### config.mk
export PLATFORM = ihp-sg13g2
export DESIGN_NAME = request_latch_x4
export DESIGN_NICKNAME = d
export VERILOG_FILES = /design/src/rtl/request_latch_x4.sv
export SDC_FILE = /design/constraint.sdc
export NUM_CORES = 1
export LEC_CHECK = 0
export CAP_MARGIN = 25
export CORE_AREA = 20 20 83 86
export DETAILED_ROUTE_END_ITERATION = 16
export DIE_AREA = 0 0 103 106
export DONT_BUFFER_PORTS = 1
export PLACE_DENSITY_LB_ADDON = 0.05
export SKIP_LAST_GASP = 1
export SLEW_MARGIN = 40
export SYNTH_ARGS = -nofsm -noshare
export SYNTH_HDL_FRONTEND = slang
export SYNTH_SLANG_ARGS = --single-unit
### constraint.sdc
create_clock -name clk -period 0.8 [get_ports clk]
set_input_delay 0.04 -clock clk [delete_from_list [all_inputs] [get_ports clk]]
set_output_delay 0.04 -clock clk [all_outputs]
set_load 0.02 [all_outputs]
### src/rtl/request_latch_x4.sv
// request_latch_x4: four-channel asynchronous request latch.
// Each raw request line is synchronized, optionally debounced, and edge
// detected. Every rising edge latches one pending request that the consumer
// acknowledges by index. A request that arrives while its channel is still
// pending, and is not being acknowledged in that cycle, raises a sticky
// overrun flag.
// Optional feature: define REQUEST_LATCH_DEBOUNCE_EN to add a per-channel
// stability filter between the synchronizer and the edge detector.
module request_latch_x4 #(
  parameter int SYNC_STAGES     = 2,
  parameter int DEBOUNCE_CYCLES = 3
) (
  input  logic       clk,
  input  logic       reset,
  input  logic [3:0] req_in,
  input  logic       ack,
  input  logic [1:0] ack_idx,
  input  logic       ovr_clr,
  output logic [3:0] x,
  output logic [3:0] overrun
);

  // Reject out-of-range configurations at elaboration time.
  if ((SYNC_STAGES < 2) || (SYNC_STAGES > 4)) begin : g_bad_sync_stages
    $error("request_latch_x4: SYNC_STAGES must be in 2..4");
  end
  if ((DEBOUNCE_CYCLES < 1) || (DEBOUNCE_CYCLES > 15)) begin : g_bad_debounce
    $error("request_latch_x4: DEBOUNCE_CYCLES must be in 1..15");
  end

  // Synchronizer chain; index 0 samples the raw pins.
  logic [3:0] sync_q [SYNC_STAGES];
  logic [3:0] sync_last;
  logic [3:0] edge_src;

  logic [3:0] prev_q;
  logic [3:0] rise;
  logic [3:0] ack_dec;
  logic [3:0] ack_hit;
  logic [3:0] ovr_evt;

  logic [3:0] pending_q;
  logic [3:0] pending_d;
  logic [3:0] overrun_q;
  logic [3:0] overrun_d;

  // Shift raw requests through the synchronizer flops.
  always_ff @(posedge clk or posedge reset) begin
    if (reset) begin
      for (int s = 0; s < SYNC_STAGES; s++) begin
        sync_q[s] <= 4'b0000;
      end
    end else begin
      sync_q[0] <= req_in;
      for (int s = 1; s < SYNC_STAGES; s++) begin
        sync_q[s] <= sync_q[s-1];
      end
    end
  end

  assign sync_last = sync_q[SYNC_STAGES-1];

`ifdef REQUEST_LATCH_DEBOUNCE_EN
  // The filter output only follows the synchronized line after it has
  // disagreed for DEBOUNCE_CYCLES consecutive cycles; the counter value
  // DB_LAST marks the cycle in which that run completes.
  localparam logic [3:0] DB_LAST = 4'(DEBOUNCE_CYCLES - 1);

  logic [3:0]       filt_q;
  logic [3:0]       filt_d;
  logic [3:0][3:0]  cnt_q;
  logic [3:0][3:0]  cnt_d;

  // Per-channel stability counter and filtered level update.
  always_comb begin
    filt_d = filt_q;
    cnt_d  = cnt_q;
    for (int i = 0; i < 4; i++) begin
      if (sync_last[i] != filt_q[i]) begin
        if (cnt_q[i] == DB_LAST) begin
          filt_d[i] = sync_last[i];
          cnt_d[i]  = 4'd0;
        end else begin
          cnt_d[i]  = cnt_q[i] + 4'd1;
        end
      end else begin
        cnt_d[i] = 4'd0;
      end
    end
  end

  // Filter state registers.
  always_ff @(posedge clk or posedge reset) begin
    if (reset) begin
      filt_q <= 4'b0000;
      cnt_q  <= '{4{4'd0}};
    end else begin
      filt_q <= filt_d;
      cnt_q  <= cnt_d;
    end
  end

  assign edge_src = filt_q;
`else
  assign edge_src = sync_last;
`endif

  // Remember the previous edge-detector input level.
  always_ff @(posedge clk or posedge reset) begin
    if (reset) begin
      prev_q <= 4'b0000;
    end else begin
      prev_q <= edge_src;
    end
  end

  assign rise = edge_src & ~prev_q;

  // Decode the acknowledge index into a one-hot channel select.
  always_comb begin
    ack_dec = 4'b0000;
    if (ack) begin
      case (ack_idx)
        2'd0:    ack_dec = 4'b0001;
        2'd1:    ack_dec = 4'b0010;
        2'd2:    ack_dec = 4'b0100;
        2'd3:    ack_dec = 4'b1000;
        default: ack_dec = 4'b0000;
      endcase
    end else begin
      ack_dec = 4'b0000;
    end
  end

  // An ack only matters for a channel that actually holds a request.
  assign ack_hit = ack_dec & pending_q;

  // Overrun: a new edge lands on a still-pending channel that is not being
  // acknowledged this cycle. A same-cycle ack simply hands the slot over.
  assign ovr_evt = rise & pending_q & ~ack_dec;

  // Pending set/clear: a new rise takes precedence over a same-cycle ack.
  always_comb begin
    pending_d = pending_q;
    pending_d = rise | (pending_q & ~ack_hit);
  end

  // Sticky overrun flags; a fresh event beats a simultaneous clear.
  always_comb begin
    overrun_d = overrun_q;
    if (ovr_clr) begin
      overrun_d = ovr_evt;
    end else begin
      overrun_d = overrun_q | ovr_evt;
    end
  end

  // Pending and overrun state registers.
  always_ff @(posedge clk or posedge reset) begin
    if (reset) begin
      pending_q <= 4'b0000;
      overrun_q <= 4'b0000;
    end else begin
      pending_q <= pending_d;
      overrun_q <= overrun_d;
    end
  end

  assign x       = pending_q;
  assign overrun = overrun_q;

endmodule
==> impl_metrics.yaml <==
yosys:
  ys.flop_type: "dfrbpq_1"
  synth_area_leader_cell: "dfrbpq_1"
  ys_seq_elements: 20
  synth_comb_area_leader: "simple AND/OR/NAND/NOR gates"
  syn_avg_cell_area_um2: 26.8
  yosysWarnings: 1
  syn_nets: 54
  synthTopCellsByCount: "dfrbpq_1 (20), nand2b_1 (9), o21ai_1 (8), nand2_1 (5), inv_1 (2)"
  synthMuxAreaShare: 0
  ys_types: 5
  syn_inst: 44
  yosysMostFrequentCell: "dfrbpq_1"
  netlist_area_mm2: 0.00118
  ys_seq_area_frac: 0.829
  synth_compound_area_frac: 0.0614
  synth_xor_area_frac: 0
  yosys.area.top_type_share: 0.829
  yosys.area_share.simple: 0.0998
  synth_area_leaders: "dfrbpq_1 (83%), nand2b_1 (6.9%), o21ai_1 (6.1%)"
global_routing:
  overflow: 0
  grt_pass1_vias: 338
  grt_pass1_wl_um: 2460
  track_usage: 0.0248
  grt_antenna_before_repair: 0
  grt_max_degree: 9
power_and_ir_drop:
  power.internal_mw: 1.55
  combPwrFrac: 0.038
  switchingPower_uw: 282
  leakage_nw: 159
  switching_share: 0.154
  power_mw: 1.83
  p_clk_frac: 0.175
  seqPwrFrac: 0.787
  power.density_mw_per_mm2: 1380
  ir_drop_v: 0.00434
worst_setup_path:
  required_ns: 0.87
  path_common_cell: "o21ai_1"
  end_kind: "flip-flop"
  path_cells: "o21ai_1, o21ai_1"
  cp-startpoint: "x[2]"
  worst-path-buf-inv: 0
  worst-path-stages: 2
  worstRegToRegCells: 2
  critPathLaunchType: "flip-flop"
  crit_family: "flip-flops"
  endpoint: "overrun[2]"
  r2r-start: "x[2]"
  timing.rr.end: "overrun[2]"
  crit_type: "reg -> reg"
  cp_max_fo: 2
  cp.arrival_ns: 0.64
  slowest_delay_ns: 0.25
  r2r_setup_slack_ns: 0.22
  crit_slowest_cell: "dfrbpq_1"
placed_design:
  routabilityCongestion: 0.501
  port_buffers: 0
  dpl-instance-area_mm2: 0.00120
timing:
  rsz0062_at_grt: "no"
  timing.final.crit_share: 0.720
  hold_viol_final: 0
  worst_slew_pin_slew_ns: 0.210
  fmax_mhz: 1740
  fin_worst_skew_ns: 0.00258
  post-route-min-period_ns: 0.576
  final-max-slew-violation-count: 0
  drv_fanout: 0
  tns_ns: 0
  setup_violations: 0
  timing.hold.ws_ns: 0.0133
  relSlewSlack: 0.916
clock_network:
  clk_pin_slew_ns: 0.05
  root_buffer: "buf_2"
  clock-sinks: 20
  insertion_delay_ns: 0.20
  cts_tree: "done"
  cts_made_buffers: 5
  clk_path_buf_depth: 2
  cts_htree_levels: 2
  cts_resized: 0
floorplan:
  dieArea_mm2: 0.0109
  die_h_um: 106
  tapCellCount: 0
  io_pins: 18
  initial_utilization: 0.313
  fp.coreArea_mm2: 0.00377
  chipWidth_um: 103
  rows: 16
run_status:
  status: "completed"
routing:
  drt-total-wl_um: 1640
  vias_per_cell: 5.68
  ant_nets: 0
  metal3WireLength_um: 936
  routed-via-count: 318
  dr.first_iter.drc_count: 15
  wire_per_inst_um: 29.3
  firstDrtPassIters: 2
  metal2_length_um: 706
  drc_errors: 0
  dr_wl_metal4_um: 0
  routed.top_layer: "Metal3"
cells_and_area:
  n_antenna_cell: 0
  utilization: 0.351
  nNetsFinal: 68
  drive_above_1_share: 0.107
  syn_to_final_growth_pct: 12.1
  num-fill-cells: 244
  design_area_mm2: 0.00132
hold_path:
  hold_class: "in -> reg"
flow_run:
  cap_violations: 0
through the flow:
stage / worst slack [ns] / cells
after floorplan: 0.224 / 44
after global routing: 0.127 / 56
after detailed placement: 0.219 / 46
after CTS: 0.220 / 56
final: 0.224 / 56
after global placement: 0.250 / 46
worst min-delay path by stage:
stage,from,to,slack [ns],cells after the start
3_3_place_gp,req_in[2],sync_q[6],0.07,0
5_1_grt,ack_idx[0],x[0],0.003,2
2_1_floorplan,req_in[0],sync_q[4],0.07,0
6_report,ack_idx[0],x[2],0.01,2
3_5_place_dp,req_in[0],sync_q[4],0.07,0
4_1_cts,ack_idx[0],x[2],0.008,2
cell usage in the layout (no fill, tap or decap):
| master | instances |
|---|---|
| buf_1 | 1 |
| o21ai_1 | 8 |
| inv_1 | 2 |
| dlygate4sd3_1 | 5 |
| dfrbpq_1 | 20 |
| nand2_1 | 5 |
| nand2b_1 | 9 |
| buf_2 | 6 |
per-layer routing:
| layer | vias up | GRT usage |
|---|---|---|
| Metal5 | - | 0 |
| Metal4 | 0 | 0 |
| Metal3 | 0 | 0.0458 |
| Metal1 | 182 | - |
| Metal2 | 136 | 0.0543 |
layout make-up:
type                    instances  area, um^2  share of cell area
flip-flops and latches         20         980               0.740
inverters                       2        10.9             0.00822
repair buffers                  7        98.0              0.0740
clock buffers                   5        45.4              0.0342
multi-input cells              22         191               0.144
cell families after synthesis:
family,after synthesis
buffers and inverters,2
flip-flops,20
AND/OR/NAND/NOR,14
AO/OA/AOI/OAI,8
worst register-to-register path, stage delays in order (launching register included):
cell	delay, ns
dfrbpq_1	0.25
o21ai_1	0.09
o21ai_1	0.10
power groups by stage:
stage,clock network [mW],logic [mW],registers [mW]
global route,0.366,0.0783,1.45
floorplan,0,0.0424,1.45
finish,0.321,0.0690,1.44
detailed placement,0,0.0546,1.46
global placement,0,0.0514,1.46
CTS,0.330,0.0703,1.45
registers in the layout, summed over array words and instances, names as in the netlist:
name	count
edge_src	4
overrun	4
prev_q	4
sync_q	4
x	4
what timing repair did:
item / CTS / global route
hold buffers: 5 / 0
setup buffers: 0 / 0
endpoints found under the hold margin: 8 / 0
Note: power is estimated with default switching activity, not from simulation.
